### src/rtl/clk_div_prog.sv
// Programmable synchronous clock divider: registered divided clock plus one-cycle tick,
// glitch-free run-time divisor change at the period boundary. Optional CLKDIV_DUTY_EN adds duty_val.
module clk_div_prog #(
  parameter int CNT_W       = 19,
  parameter int DEFAULT_DIV = 262144
) (
  input  logic             clk_in,
  input  logic             rst_n,
  input  logic             en,
  input  logic [CNT_W-1:0] div_val,
`ifdef CLKDIV_DUTY_EN
  input  logic [CNT_W-1:0] duty_val,
`endif
  input  logic             div_load,
  output logic             div_pend,
  output logic             clk_out,
  output logic             tick
);

  localparam logic [CNT_W-1:0] DEF_N = CNT_W'(DEFAULT_DIV);
  localparam logic [CNT_W-1:0] DEF_H = CNT_W'(DEFAULT_DIV / 2);

  logic [CNT_W-1:0] cnt;
  logic [CNT_W-1:0] cnt_inc;
  logic [CNT_W-1:0] n_act;
  logic [CNT_W-1:0] n_stg;
  logic [CNT_W-1:0] h_act;
  logic [CNT_W-1:0] h_stg;
  logic [CNT_W-1:0] n_req;
  logic [CNT_W-1:0] h_req;
  logic             wrap;

  // Divisors below 2 cannot form a high and a low phase, so they are clamped to 2.
  assign n_req = (div_val < CNT_W'(2)) ? CNT_W'(2) : div_val;

`ifdef CLKDIV_DUTY_EN
  always_comb begin
    h_req = duty_val;
    if (duty_val == '0)
      h_req = CNT_W'(1);
    else if (duty_val >= n_req)
      h_req = n_req - 1'b1;
  end
`else
  assign h_req = n_req >> 1;
`endif

  assign wrap    = en && (cnt == n_act - 1'b1);
  assign cnt_inc = cnt + 1'b1;

  always_ff @(posedge clk_in or negedge rst_n) begin
    if (!rst_n) begin
      cnt      <= DEF_N - 1'b1;
      n_act    <= DEF_N;
      n_stg    <= DEF_N;
      h_act    <= DEF_H;
      h_stg    <= DEF_H;
      div_pend <= 1'b0;
      clk_out  <= 1'b0;
      tick     <= 1'b0;
    end else begin
      if (en) begin
        if (wrap) begin
          cnt     <= '0;
          tick    <= 1'b1;
          clk_out <= 1'b1;
          if (div_pend) begin
            n_act <= n_stg;
            h_act <= h_stg;
          end
        end else begin
          cnt     <= cnt_inc;
          tick    <= 1'b0;
          clk_out <= (cnt_inc < h_act);
        end
      end else begin
        tick <= 1'b0;
      end

      // NOTE: non-blocking assignments resolve last-writer-wins, so a load on a
      // wrap edge below overrides the staged-value transfer above for that edge.
      if (div_load) begin
        n_stg <= n_req;
        h_stg <= h_req;
        if (wrap) begin
          n_act    <= n_req;
          h_act    <= h_req;
          div_pend <= 1'b0;
        end else begin
          div_pend <= 1'b1;
        end
      end else if (wrap) begin
        div_pend <= 1'b0;
      end
    end
  end

endmodule

### config.mk
export PLATFORM = asap7
export DESIGN_NAME = clk_div_prog
export DESIGN_NICKNAME = d
export VERILOG_FILES = /design/src/rtl/clk_div_prog.sv
export SDC_FILE = /design/constraint.sdc
export NUM_CORES = 1
export LEC_CHECK = 0
export ABC_AREA = 0
export BUFFER_PORTS_ARGS = -buffer_cell BUFx2_ASAP7_75t_R
export CORE_ASPECT_RATIO = 0.9
export CORE_MARGIN = 1.2
export CORE_UTILIZATION = 41
export CORNER = BC
export CTS_CLUSTER_SIZE = 16
export DETAILED_ROUTE_END_ITERATION = 16
export GPL_ROUTABILITY_DRIVEN = 1
export HOLD_SLACK_MARGIN = 5.0
export SLEW_MARGIN = 20
export SYNTH_ARGS = -nofsm -noshare
export SYNTH_HDL_FRONTEND = slang
export SYNTH_SLANG_ARGS = --single-unit
### constraint.sdc
# times in ps, capacitances in fF
create_clock -name clk_in -period 750 [get_ports clk_in]
set_input_delay 150 -clock clk_in [delete_from_list [all_inputs] [get_ports clk_in]]
set_output_delay 150 -clock clk_in [all_outputs]
set_load 1 [all_outputs]
=== Word level (Yosys, flattened, before mapping) ===
Cells that the tools add are included.

* $add $sub $neg: 2
* Order comparisons: 2
* Eq/ne operators: 1
* Mux-type cells: 18
* Reductions and logical operators: 2

{| class="wikitable"
|+ Operator list
! cell !! count
|-
| $mux 19 || 12
|-
| $add 19x1->19 const B || 1
|-
| $eq 19x19->1 || 1
|-
| $lt 19x19->1 || 1
|-
| $lt 19x2->1 const B || 1
|-
| $sub 19x1->19 const B || 1
|-
| $mux 1 || 6
|-
| $reduce_bool 2->1 || 1
|-
| $logic_and 1x1->1 || 1
|}

* Register bits: 97
* Input bits: 23
* Output and inout bits: 3
* Logic and storage cells: 33

=== Longest topological paths before layout ===
Gate-level depths: netlist of the first run.

* Depth after elaboration: 7
* Mapped depth: 12
* Mapped depth without buffers: 8

=== Least setup slack after synthesis of the first run ===
Ideal clock, no wire load.

* Path type: input port to flip-flop
* Start: in en
* End: reg clk_out
* Setup time: 14.9 ps
* Data arrival time: 299.0 ps
* Data required time: 735.1 ps
* Path slack: 436.2 ps
* Stages on the path: 7
* Path buffers: 1
* Cells stage by stage: NAND2x1 -> OR5x1 -> OR5x2 -> NOR3x2 -> OR2x2 -> BUFx6f -> OA222x2

* Word-level cells in the longest chain between the ends: 2

{| class="wikitable"
|+ Ends and longest elaborated chain
! item !! line !! RTL
|-
| start, declared || 9 || <nowiki>input logic en,</nowiki>
|-
| $logic_and 1x1->1 || 48 || <nowiki>assign wrap = en && (cnt == n_act - 1'b1);</nowiki>
|-
| $mux 1 || 63 || <nowiki>if (wrap) begin</nowiki>
|-
| end signal, assigned || 74 || <nowiki>clk_out <= (cnt_inc < h_act);</nowiki>
|-
| end, declared || 16 || <nowiki>output logic clk_out,</nowiki>
|}

Parallel ways exist; a longest one is shown, timed or not.
A chain may end at the register's enable or synchronous reset.

=== Worst setup path after layout of the first run ===
* Start: reg h_act[1]
* End: reg clk_out

* Word-level cells in the longest chain between the ends: 2

{| class="wikitable"
|+ Ends and longest elaborated chain
! item !! line !! RTL
|-
| start, declared || 27 || <nowiki>logic [CNT_W-1:0] h_act;</nowiki>
|-
| start signal, assigned || 69 || <nowiki>h_act <= h_stg;</nowiki>
|-
| start signal, assigned || 87 || <nowiki>h_act <= h_req;</nowiki>
|-
| $lt 19x19->1 || 74 ||
|-
| $mux 1 || 63 ||
|}

Every way passes these cells.

==> impl_metrics.env, run 1 <==
export IMPL_tns_ps=0
export IMPL_leakagePower_uw=0.0383
export IMPL_cts_tree="done"
export IMPL_path_class="reg2reg"
export IMPL_num_io_pins=26
export IMPL_fillers=799
export IMPL_end_kind="flip-flop"
export IMPL_cts_root_buf="BUFx4"
export IMPL_post_dp_hpwl_um=923
export IMPL_layout_drive_gt1_share_pct=26.3
export IMPL_hold_viol_final=0
export IMPL_numCtsBuffers=9
export IMPL_post_cts_setup_buffer_count=0
export IMPL_grt_usage_pct=6.69
export IMPL_clock_sinks=61
export IMPL_path_clk_slew_ps=17
export IMPL_rsz0062_at_grt="no"
export IMPL_ys_types=40
export IMPL_fin_nets=570
export IMPL_clock_path_buffers=2
export IMPL_yosysSeqAreaShare_pct=34.9
export IMPL_coreArea_um2=158
export IMPL_first_pass_iters=5
export IMPL_hold_path_class="reg2reg"
export IMPL_setup_viol=0
export IMPL_critical_path_required_ps=783
export IMPL_via_per_inst=7.14
export IMPL_final_cell_mix="DFFASRHQNx1 (61), TIEHIx1 (61), NAND2x1 (45)"
export IMPL_tightest_slew_ps=129
export IMPL_grt_max_degree=45
export IMPL_grt_pass1_vias=4047
export IMPL_drv_slew=0
export IMPL_min_period_over_period_pct=55.8
export IMPL_place_congestion=0.543
export IMPL_maxSlewHeadroom_pct=59.8
export IMPL_cts_hold_buf=0
export IMPL_netlist_area_um2=66.2
export IMPL_max_clock_freq_ghz=2.39
export IMPL_htreeDepth=3
export IMPL_drv_cap=0
export IMPL_drtIter0Drc=128
export IMPL_ir_drop_mv=1.40
export IMPL_cts_resized=0
export IMPL_fin_hold_ws_ps=36.9
export IMPL_status="complete, no violations"
export IMPL_initial_core_util_pct=41.8
export IMPL_fin_util_pct=45.1
export IMPL_dp_slack_ps=321
export IMPL_area_growth_pct=7.95
export IMPL_yosys_most_used_dff="DFFASRHQNx1"
export IMPL_fin_crit_ps=419
export IMPL_worstSetupStartpointType="flip-flop"
export IMPL_cp_max_fo=42
export IMPL_port_buffers=25
export IMPL_die_height_um=14.5
export IMPL_skew_ps=3.95
export IMPL_cp_arrival_ps=452
export IMPL_die_area_um2=228
export IMPL_finalWorstSetupSlack_ps=331
export IMPL_grt_overflow_total=0
export IMPL_place_inst=624
export IMPL_grt_pass1_wl_um=1980
export IMPL_die_w_um=15.8
export IMPL_clock_latency_ps=47
export IMPL_rows=44
export IMPL_vias=4561
export IMPL_synth_avg_cell_area_um2=0.135
export IMPL_syn_inst=490
export IMPL_synth_seq_cells=61
export IMPL_routed_wl_um=1210
export IMPL_drc=0
export IMPL_postRouteAntennaNets=0
export IMPL_power_density_nw_per_um2=5430
export IMPL_diodes=0
export IMPL_layout_cells_non_filler=639
export IMPL_wl_per_cell_um=1.90
export IMPL_yosys_warnings=1
export IMPL_async_reset_ff_share_pct=100
## worst max-delay path, cell delays in order (launching register included)
cell	delay (ps)
DFFASRHQNx1	62
AND4x1	56
AND5x1	38
XNOR2x2	26
OR5x1	32
OR5x2	42
NOR3x2	52
OR2x2	54
OA222x2	32
## synth_stat cells, types with 6 or more instances
cell type | n | area (um^2)
BUFx2 | 26 | 1.90
AND2x2 | 15 | 1.31
AND4x1 | 7 | 0.714
OA211x2 | 7 | 0.816
OAI21x1 | 20 | 2.33
AO21x1 | 36 | 3.15
XOR2x2 | 7 | 1.12
BUFx3 | 9 | 0.787
OR4x1 | 14 | 1.43
OAI22x1 | 15 | 2.19
OR3x1 | 21 | 1.84
XNOR2x2 | 26 | 4.17
NOR2x1 | 17 | 1.49
AND3x1 | 27 | 2.36
DFFASRHQNx1 | 61 | 23.1
INVx1 | 44 | 1.92
OR2x2 | 9 | 0.787
NAND2x1 | 45 | 3.94
OA21x2 | 33 | 3.37
AO22x1 | 6 | 0.787
## per-stage QoR
stage               instance area (um^2)  total power, uW
global placement                    69.8              295
detailed placement                  69.8              297
finish                              71.5              388
global route                        71.5              403
CTS                                 71.5              390
floorplan                           68.8              288
## registers in the layout, summed over array words and instances, names as in the netlist
register / count
h_act: 19
tick: 1
n_act: 1
n_stg: 19
cnt: 19
div_pend: 1
clk_out: 1
## layout make-up
class | count | area, um^2 | share of cell area, %
multi-input combinational | 344 | 37.6 | 52.7
sequential | 61 | 23.1 | 32.4
tie | 61 | 2.67 | 3.73
tap | 88 | 2.57 | 3.59
inverter | 44 | 1.92 | 2.69
timing repair buffer | 26 | 1.91 | 2.67
clock buffer | 12 | 1.40 | 1.96
clock inverter | 3 | 0.233 | 0.326
## worst paths after layout
path	from	to	slack (ps)	cells past startpoint
max in group asynchronous	rst_n	n_stg[18]$_DFFE_PN1P_	526	2
min in group asynchronous	rst_n	clk_out$_DFFE_PN0P_	111	1
hold reg to reg	n_stg[16]$_DFFE_PN0P_	n_stg[16]$_DFFE_PN0P_	37	1
setup / recovery	h_act[1]$_DFF_PN0_	clk_out$_DFFE_PN0P_	331	8
hold / removal	n_stg[16]$_DFFE_PN0P_	n_stg[16]$_DFFE_PN0P_	37	1
setup reg to reg	h_act[1]$_DFF_PN0_	clk_out$_DFFE_PN0P_	331	8
## per-layer routing
metal,GRT usage [%],vias up,wire length [um]
M6,0,0,0
M7,0,-,0
M2,17.2,2608,555
M4,1.91,18,84
M1,-,1746,-
M5,2.03,0,22
M3,11.7,189,549
## cell families (layout without fill, tap and decap cells)
group | after synthesis | count (layout) | synth area share [%]
xor gates and xnor gates | 35 | 35 | 8.52
other | 1 | 61 | 0.0661
AOI/OAI and AO/OA | 135 | 135 | 23.2
buffers and inverters | 84 | 85 | 8.15
and+or+nand+nor | 171 | 171 | 24.5
DFF | 61 | 61 | 34.9
adders and majority gates | 3 | 3 | 0.595
## report_power, final
part | total [uW] | internal, uW | leakage (uW) | switching [uW]
Sequential | 149 | 115 | 0.00694 | 33.8
Clock | 93.4 | 47.3 | 0.00127 | 46.2
Combinational | 146 | 78.7 | 0.0301 | 67.0
Power figures use the tool's default switching activity.
==> inputs of run 2 (changes only) <==
Clock period 750 ps to 390 ps, I/O delays scaled along.
==> impl_metrics.env, run 2 (synthesis gave the netlist of run 1 again) <==
export IMPL_status="complete, no violations"
export IMPL_post_dp_hpwl_um=968
export IMPL_largest_registers="cnt: 19 flops, h_act: 19 flops, n_stg: 19 flops"
export IMPL_postRouteAntennaNets=0
export IMPL_slowest_stage="DFFASRHQNx1"
export IMPL_grt_max_degree=40
export IMPL_cp_arrival_ps=373
export IMPL_critical_path_required_ps=424
export IMPL_maxSlewHeadroom_pct=51.8
export IMPL_drtIter0Drc=102
export IMPL_num_io_pins=26
export IMPL_hold_path_class="reg2reg"
export IMPL_tightest_slew_ps=154
export IMPL_min_period_over_period_pct=87.0
export IMPL_initial_core_util_pct=41.8
export IMPL_p_seq_share_pct=37.2
export IMPL_layout_drive_gt1_share_pct=27.4
export IMPL_max_clock_freq_ghz=2.95
export IMPL_grt_pass1_wl_um=2080
export IMPL_skew_ps=2.86
export IMPL_power_density_nw_per_um2=10600
export IMPL_coreArea_um2=158
export IMPL_path_clk_slew_ps=16
export IMPL_numCtsBuffers=9
export IMPL_clkPwrFrac_pct=25.8
export IMPL_die_height_um=14.5
export IMPL_cp_common_cell="AND4x1"
export IMPL_fillers=801
export IMPL_wl_per_cell_um=1.97
export IMPL_vias=4587
export IMPL_first_pass_iters=3
export IMPL_rows=44
export IMPL_cp_max_fo=12
export IMPL_routed_wl_um=1280
export IMPL_cts_hold_buf=0
export IMPL_cts_resized=0
export IMPL_fin_util_pct=45.7
export IMPL_leakagePower_uw=0.0392
export IMPL_hold_viol_final=0
export IMPL_drv_cap=0
export IMPL_drc=0
export IMPL_place_congestion=0.601
export IMPL_end_kind="flip-flop"
export IMPL_grt_overflow_total=0
export IMPL_cts_tree="done"
export IMPL_post_cts_setup_buffer_count=0
export IMPL_clock_latency_ps=47
export IMPL_cp_top_family="simple AND/OR/NAND/NOR gates"
export IMPL_regArea_um2=23.1
export IMPL_sw_frac_of_total_pct=37.2
export IMPL_final_cell_mix="DFFASRHQNx1 (61), TIEHIx1 (61), NAND2x1 (45)"
export IMPL_combPwrFrac_pct=37.0
export IMPL_htreeDepth=3
export IMPL_setup_viol=0
export IMPL_tns_ps=0
export IMPL_multiInputGateArea_um2=37.6
export IMPL_crit_buf_inv=1
export IMPL_max_stage_delay_ps=62
export IMPL_drv_slew=0
export IMPL_via_per_inst=7.09
export IMPL_crit_chain="AND4x1 -> BUFx3 -> AND4x1 -> XNOR2x2 -> OR5x1 -> OR4x1 -> NOR3x2 -> OR2x2 -> OA222x2"
export IMPL_worstSetupStartpointType="flip-flop"
export IMPL_rsz0062_at_grt="no"
export IMPL_fin_crit_ps=339
export IMPL_area_growth_pct=9.27
export IMPL_grt_pass1_vias=4134
export IMPL_cts_root_buf="BUFx4"
export IMPL_port_buffers=25
export IMPL_p_switching_uw=286
export IMPL_grt_usage_pct=7.02
export IMPL_clock_path_buffers=2
export IMPL_clock_sinks=61
export IMPL_ir_drop_mv=2.79
export IMPL_fin_nets=578
export IMPL_path_class="reg2reg"
export IMPL_p_int_uw=481
export IMPL_die_w_um=15.8
export IMPL_diodes=0
export IMPL_die_area_um2=228
[run 2: cell types whose count changed in the layout (fill, tap and decap cells not counted)]
| cell | change |
|---|---|
| BUFx12 | +1 |
| BUFx3 | +8 |
| INVx3 | -2 |
| INVx4 | +1 |
[run 2: cell type report]
class	count	share of cell area [%]
clock buffers	13	2.26
multi-input cells	344	52.0
tie cells	61	3.69
well taps	88	3.55
flip-flops and latches	61	32.0
clock inverters	2	0.242
repair buffers	34	3.61
inverters	44	2.66
[run 2: routing by layer]
metal	routed length [um]	track usage (%)	vias up
M1	-	-	1763
M2	576	18.0	2623
M3	594	12.6	179
M4	80	1.84	22
M5	23	2.05	0
M6	0	0	0
M7	0	0	-
[run 2: final timing paths]
path,start,endpoint,slack (ps),cells after the start
hold reg to reg,n_stg[17]$_DFFE_PN0P_,n_stg[17]$_DFFE_PN0P_,37,1
max in group asynchronous,rst_n,n_stg[7]$_DFFE_PN0P_,247,2
setup / recovery,h_act[1]$_DFF_PN0_,clk_out$_DFFE_PN0P_,51,9
setup reg to reg,h_act[1]$_DFF_PN0_,clk_out$_DFFE_PN0P_,51,9
hold / removal,n_stg[17]$_DFFE_PN0P_,n_stg[17]$_DFFE_PN0P_,37,1
min in group asynchronous,rst_n,clk_out$_DFFE_PN0P_,59,1
[run 2: worst reg2reg max path, stage by stage, from the launching register on]
cell and delay (ps):
DFFASRHQNx1 62, AND4x1 38, BUFx3 25, AND4x1 25, XNOR2x2 25, OR5x1 29
OR4x1 34, NOR3x2 15, OR2x2 35, OA222x2 39
[run 2: power groups by stage]
| stage | registers (uW) | clock network [uW] | logic (uW) |
|---|---|---|---|
| 2_1_floorplan | 243 | 0 | 310 |
| 3_3_place_gp | 289 | 0 | 281 |
| 3_5_place_dp | 290 | 0 | 283 |
| 4_1_cts | 285 | 201 | 283 |
| 5_1_grt | 289 | 208 | 296 |
| 6_report | 285 | 198 | 284 |
[run 2: per-stage QoR]
| stage | setup WS (ps) | total power (uW) | area (um^2) | cells | hold slack, ps |
|---|---|---|---|---|---|
| after floorplan | 82.8 | 553 | 68.8 | 550 | 35.4 |
| after global placement | 60.1 | 571 | 70.5 | 632 | 36.3 |
| after detailed placement | 55.8 | 573 | 70.5 | 632 | 36.7 |
| after CTS | 52.1 | 769 | 72.3 | 647 | 36.9 |
| after global routing | 39.0 | 794 | 72.3 | 647 | 37.9 |
| final | 50.6 | 767 | 72.3 | 647 | 36.9 |
==> inputs of run 3 (changes only) <==
Settings changed: BUFFER_PORTS_ARGS -buffer_cell BUFx2_ASAP7_75t_R to -buffer_cell BUFx4_ASAP7_75t_R.
Clock period 390 ps to 430 ps, I/O delays scaled along.
==> impl_metrics.env, run 3 (synthesis gave the netlist of run 1 again) <==
export IMPL_initial_core_util_pct=41.8
export IMPL_final_cell_mix="DFFASRHQNx1 (61), TIEHIx1 (61), NAND2x1 (45)"
export IMPL_place_congestion=0.576
export IMPL_num_io_pins=26
export IMPL_cts_hold_buf=0
export IMPL_use_m2_pct=17.5
export IMPL_drv_slew=0
export IMPL_cts_tree="done"
export IMPL_min_period_over_period_pct=83.5
export IMPL_via_per_inst=7.12
export IMPL_grt_overflow_total=0
export IMPL_clock_latency_ps=48
export IMPL_dpl_instance_area_um2=70.8
export IMPL_coreArea_um2=158
export IMPL_routed_wl_um=1260
export IMPL_finalWorstSetupSlack_ps=71.0
export IMPL_largest_registers="cnt: 19 flops, h_act: 19 flops, n_stg: 19 flops"
export IMPL_grt_util_m4_pct=2.15
export IMPL_tightest_slew_ps=156
export IMPL_port_buffers=25
export IMPL_layout_drive_gt1_share_pct=26.8
export IMPL_post_cts_setup_buffer_count=0
export IMPL_die_w_um=15.8
export IMPL_drv_cap=0
export IMPL_cts_root_buf="BUFx4"
export IMPL_diodes=0
export IMPL_wl_per_cell_um=1.96
export IMPL_cp_arrival_ps=393
export IMPL_fin_crit_ps=359
export IMPL_global_route_usage_m3_pct=11.9
export IMPL_cp_max_fo=20
export IMPL_fillers=820
export IMPL_postRouteAntennaNets=0
export IMPL_grt_max_degree=62
export IMPL_tns_ps=0
export IMPL_rsz0062_at_grt="no"
export IMPL_vias=4578
export IMPL_status="complete, no violations"
export IMPL_grt_usage_pct=6.83
export IMPL_drtIter0Drc=116
export IMPL_critical_path_required_ps=464
export IMPL_drc=0
export IMPL_die_height_um=14.5
export IMPL_die_area_um2=228
export IMPL_grt_busiest_layer="M2"
export IMPL_place_inst=627
export IMPL_leakagePower_uw=0.0397
export IMPL_numCtsBuffers=9
export IMPL_hold_viol_final=0
export IMPL_power_density_nw_per_um2=9600
export IMPL_min_path_cells=1
export IMPL_layout_cells_non_filler=643
export IMPL_design_area_um2=72.7
export IMPL_skew_ps=3.01
export IMPL_ir_drop_mv=2.32
export IMPL_post_dp_hpwl_um=935
export IMPL_path_class="reg2reg"
export IMPL_hold_path_class="reg2reg"
export IMPL_htreeDepth=3
export IMPL_worstSetupStartpointType="flip-flop"
export IMPL_area_growth_pct=9.78
export IMPL_clock_sinks=61
export IMPL_path_clk_slew_ps=16
export IMPL_fin_nets=573
export IMPL_maxSlewHeadroom_pct=51.1
export IMPL_cts_resized=0
export IMPL_max_clock_freq_ghz=2.79
export IMPL_ff2ff_path_depth=9
export IMPL_grt_pass1_wl_um=2010
export IMPL_end_kind="flip-flop"
export IMPL_dp_slack_ps=77.2
export IMPL_clock_path_buffers=2
export IMPL_fin_util_pct=45.9
export IMPL_setup_viol=0
export IMPL_grt_pass1_vias=4078
export IMPL_rows=44
export IMPL_first_pass_iters=3
[run 3: cell count changes in the layout (fill, tap and decap cells not counted)]
| cell | change |
|---|---|
| BUFx3 | -5 |
| BUFx2 | -26 |
| INVx3 | +2 |
| INVx4 | -2 |
| BUFx8 | +1 |
| BUFx4 | +25 |
| INVx5 | +2 |
| BUFx12 | -1 |
[run 3: final timing paths]
check / start / to / slack, ps
min: n_stg[14]$_DFFE_PN0P_ / n_stg[14]$_DFFE_PN0P_ / 37
max in group asynchronous: rst_n / n_stg[18]$_DFFE_PN1P_ / 302
max: h_act[1]$_DFF_PN0_ / clk_out$_DFFE_PN0P_ / 71
max reg2reg: h_act[1]$_DFF_PN0_ / clk_out$_DFFE_PN0P_ / 71
min in group asynchronous: rst_n / clk_out$_DFFE_PN0P_ / 57
min reg2reg: n_stg[14]$_DFFE_PN0P_ / n_stg[14]$_DFFE_PN0P_ / 37
[run 3: cell type report]
type | count | area [um^2] | share of cell area, %
clock buffers | 12 | 1.50 | 2.07
clock inverters | 4 | 0.350 | 0.481
inverters | 44 | 1.92 | 2.65
multi-input cells | 344 | 37.6 | 51.8
flip-flops and latches | 61 | 23.1 | 31.8
well taps | 88 | 2.57 | 3.53
tie cells | 61 | 2.67 | 3.67
repair buffers | 29 | 2.90 | 3.99
[run 3: metal layers]
| layer | routed length, um | part of all wire [%] |
|---|---|---|
| M5 | 24 | 1.9 |
| M4 | 96 | 7.6 |
| M2 | 575 | 46 |
| M7 | 0 | 0 |
| M3 | 562 | 45 |
| M6 | 0 | 0 |
[run 3: worst max-delay path, cell delays in order, from the launching register on]
cell and delay (ps):
DFFASRHQNx1 61, AND4x1 55, AND5x1 38, XNOR2x2 26, OR5x1 31, OR5x2 42
NOR3x2 15, BUFx3 29, OR4x1 17, OA222x2 24
[run 3: power by group]
group / internal [uW] / switching (uW)
registers: 201 / 58.7
logic: 140 / 118
clock network: 92.2 / 87.7
[run 3: through the flow]
| stage | power, uW | hold WS, ps |
|---|---|---|
| 2_1_floorplan | 502 | 35.4 |
| 3_3_place_gp | 517 | 36.4 |
| 3_5_place_dp | 521 | 36.7 |
| 4_1_cts | 700 | 36.9 |
| 5_1_grt | 724 | 37.7 |
| 6_report | 697 | 36.6 |
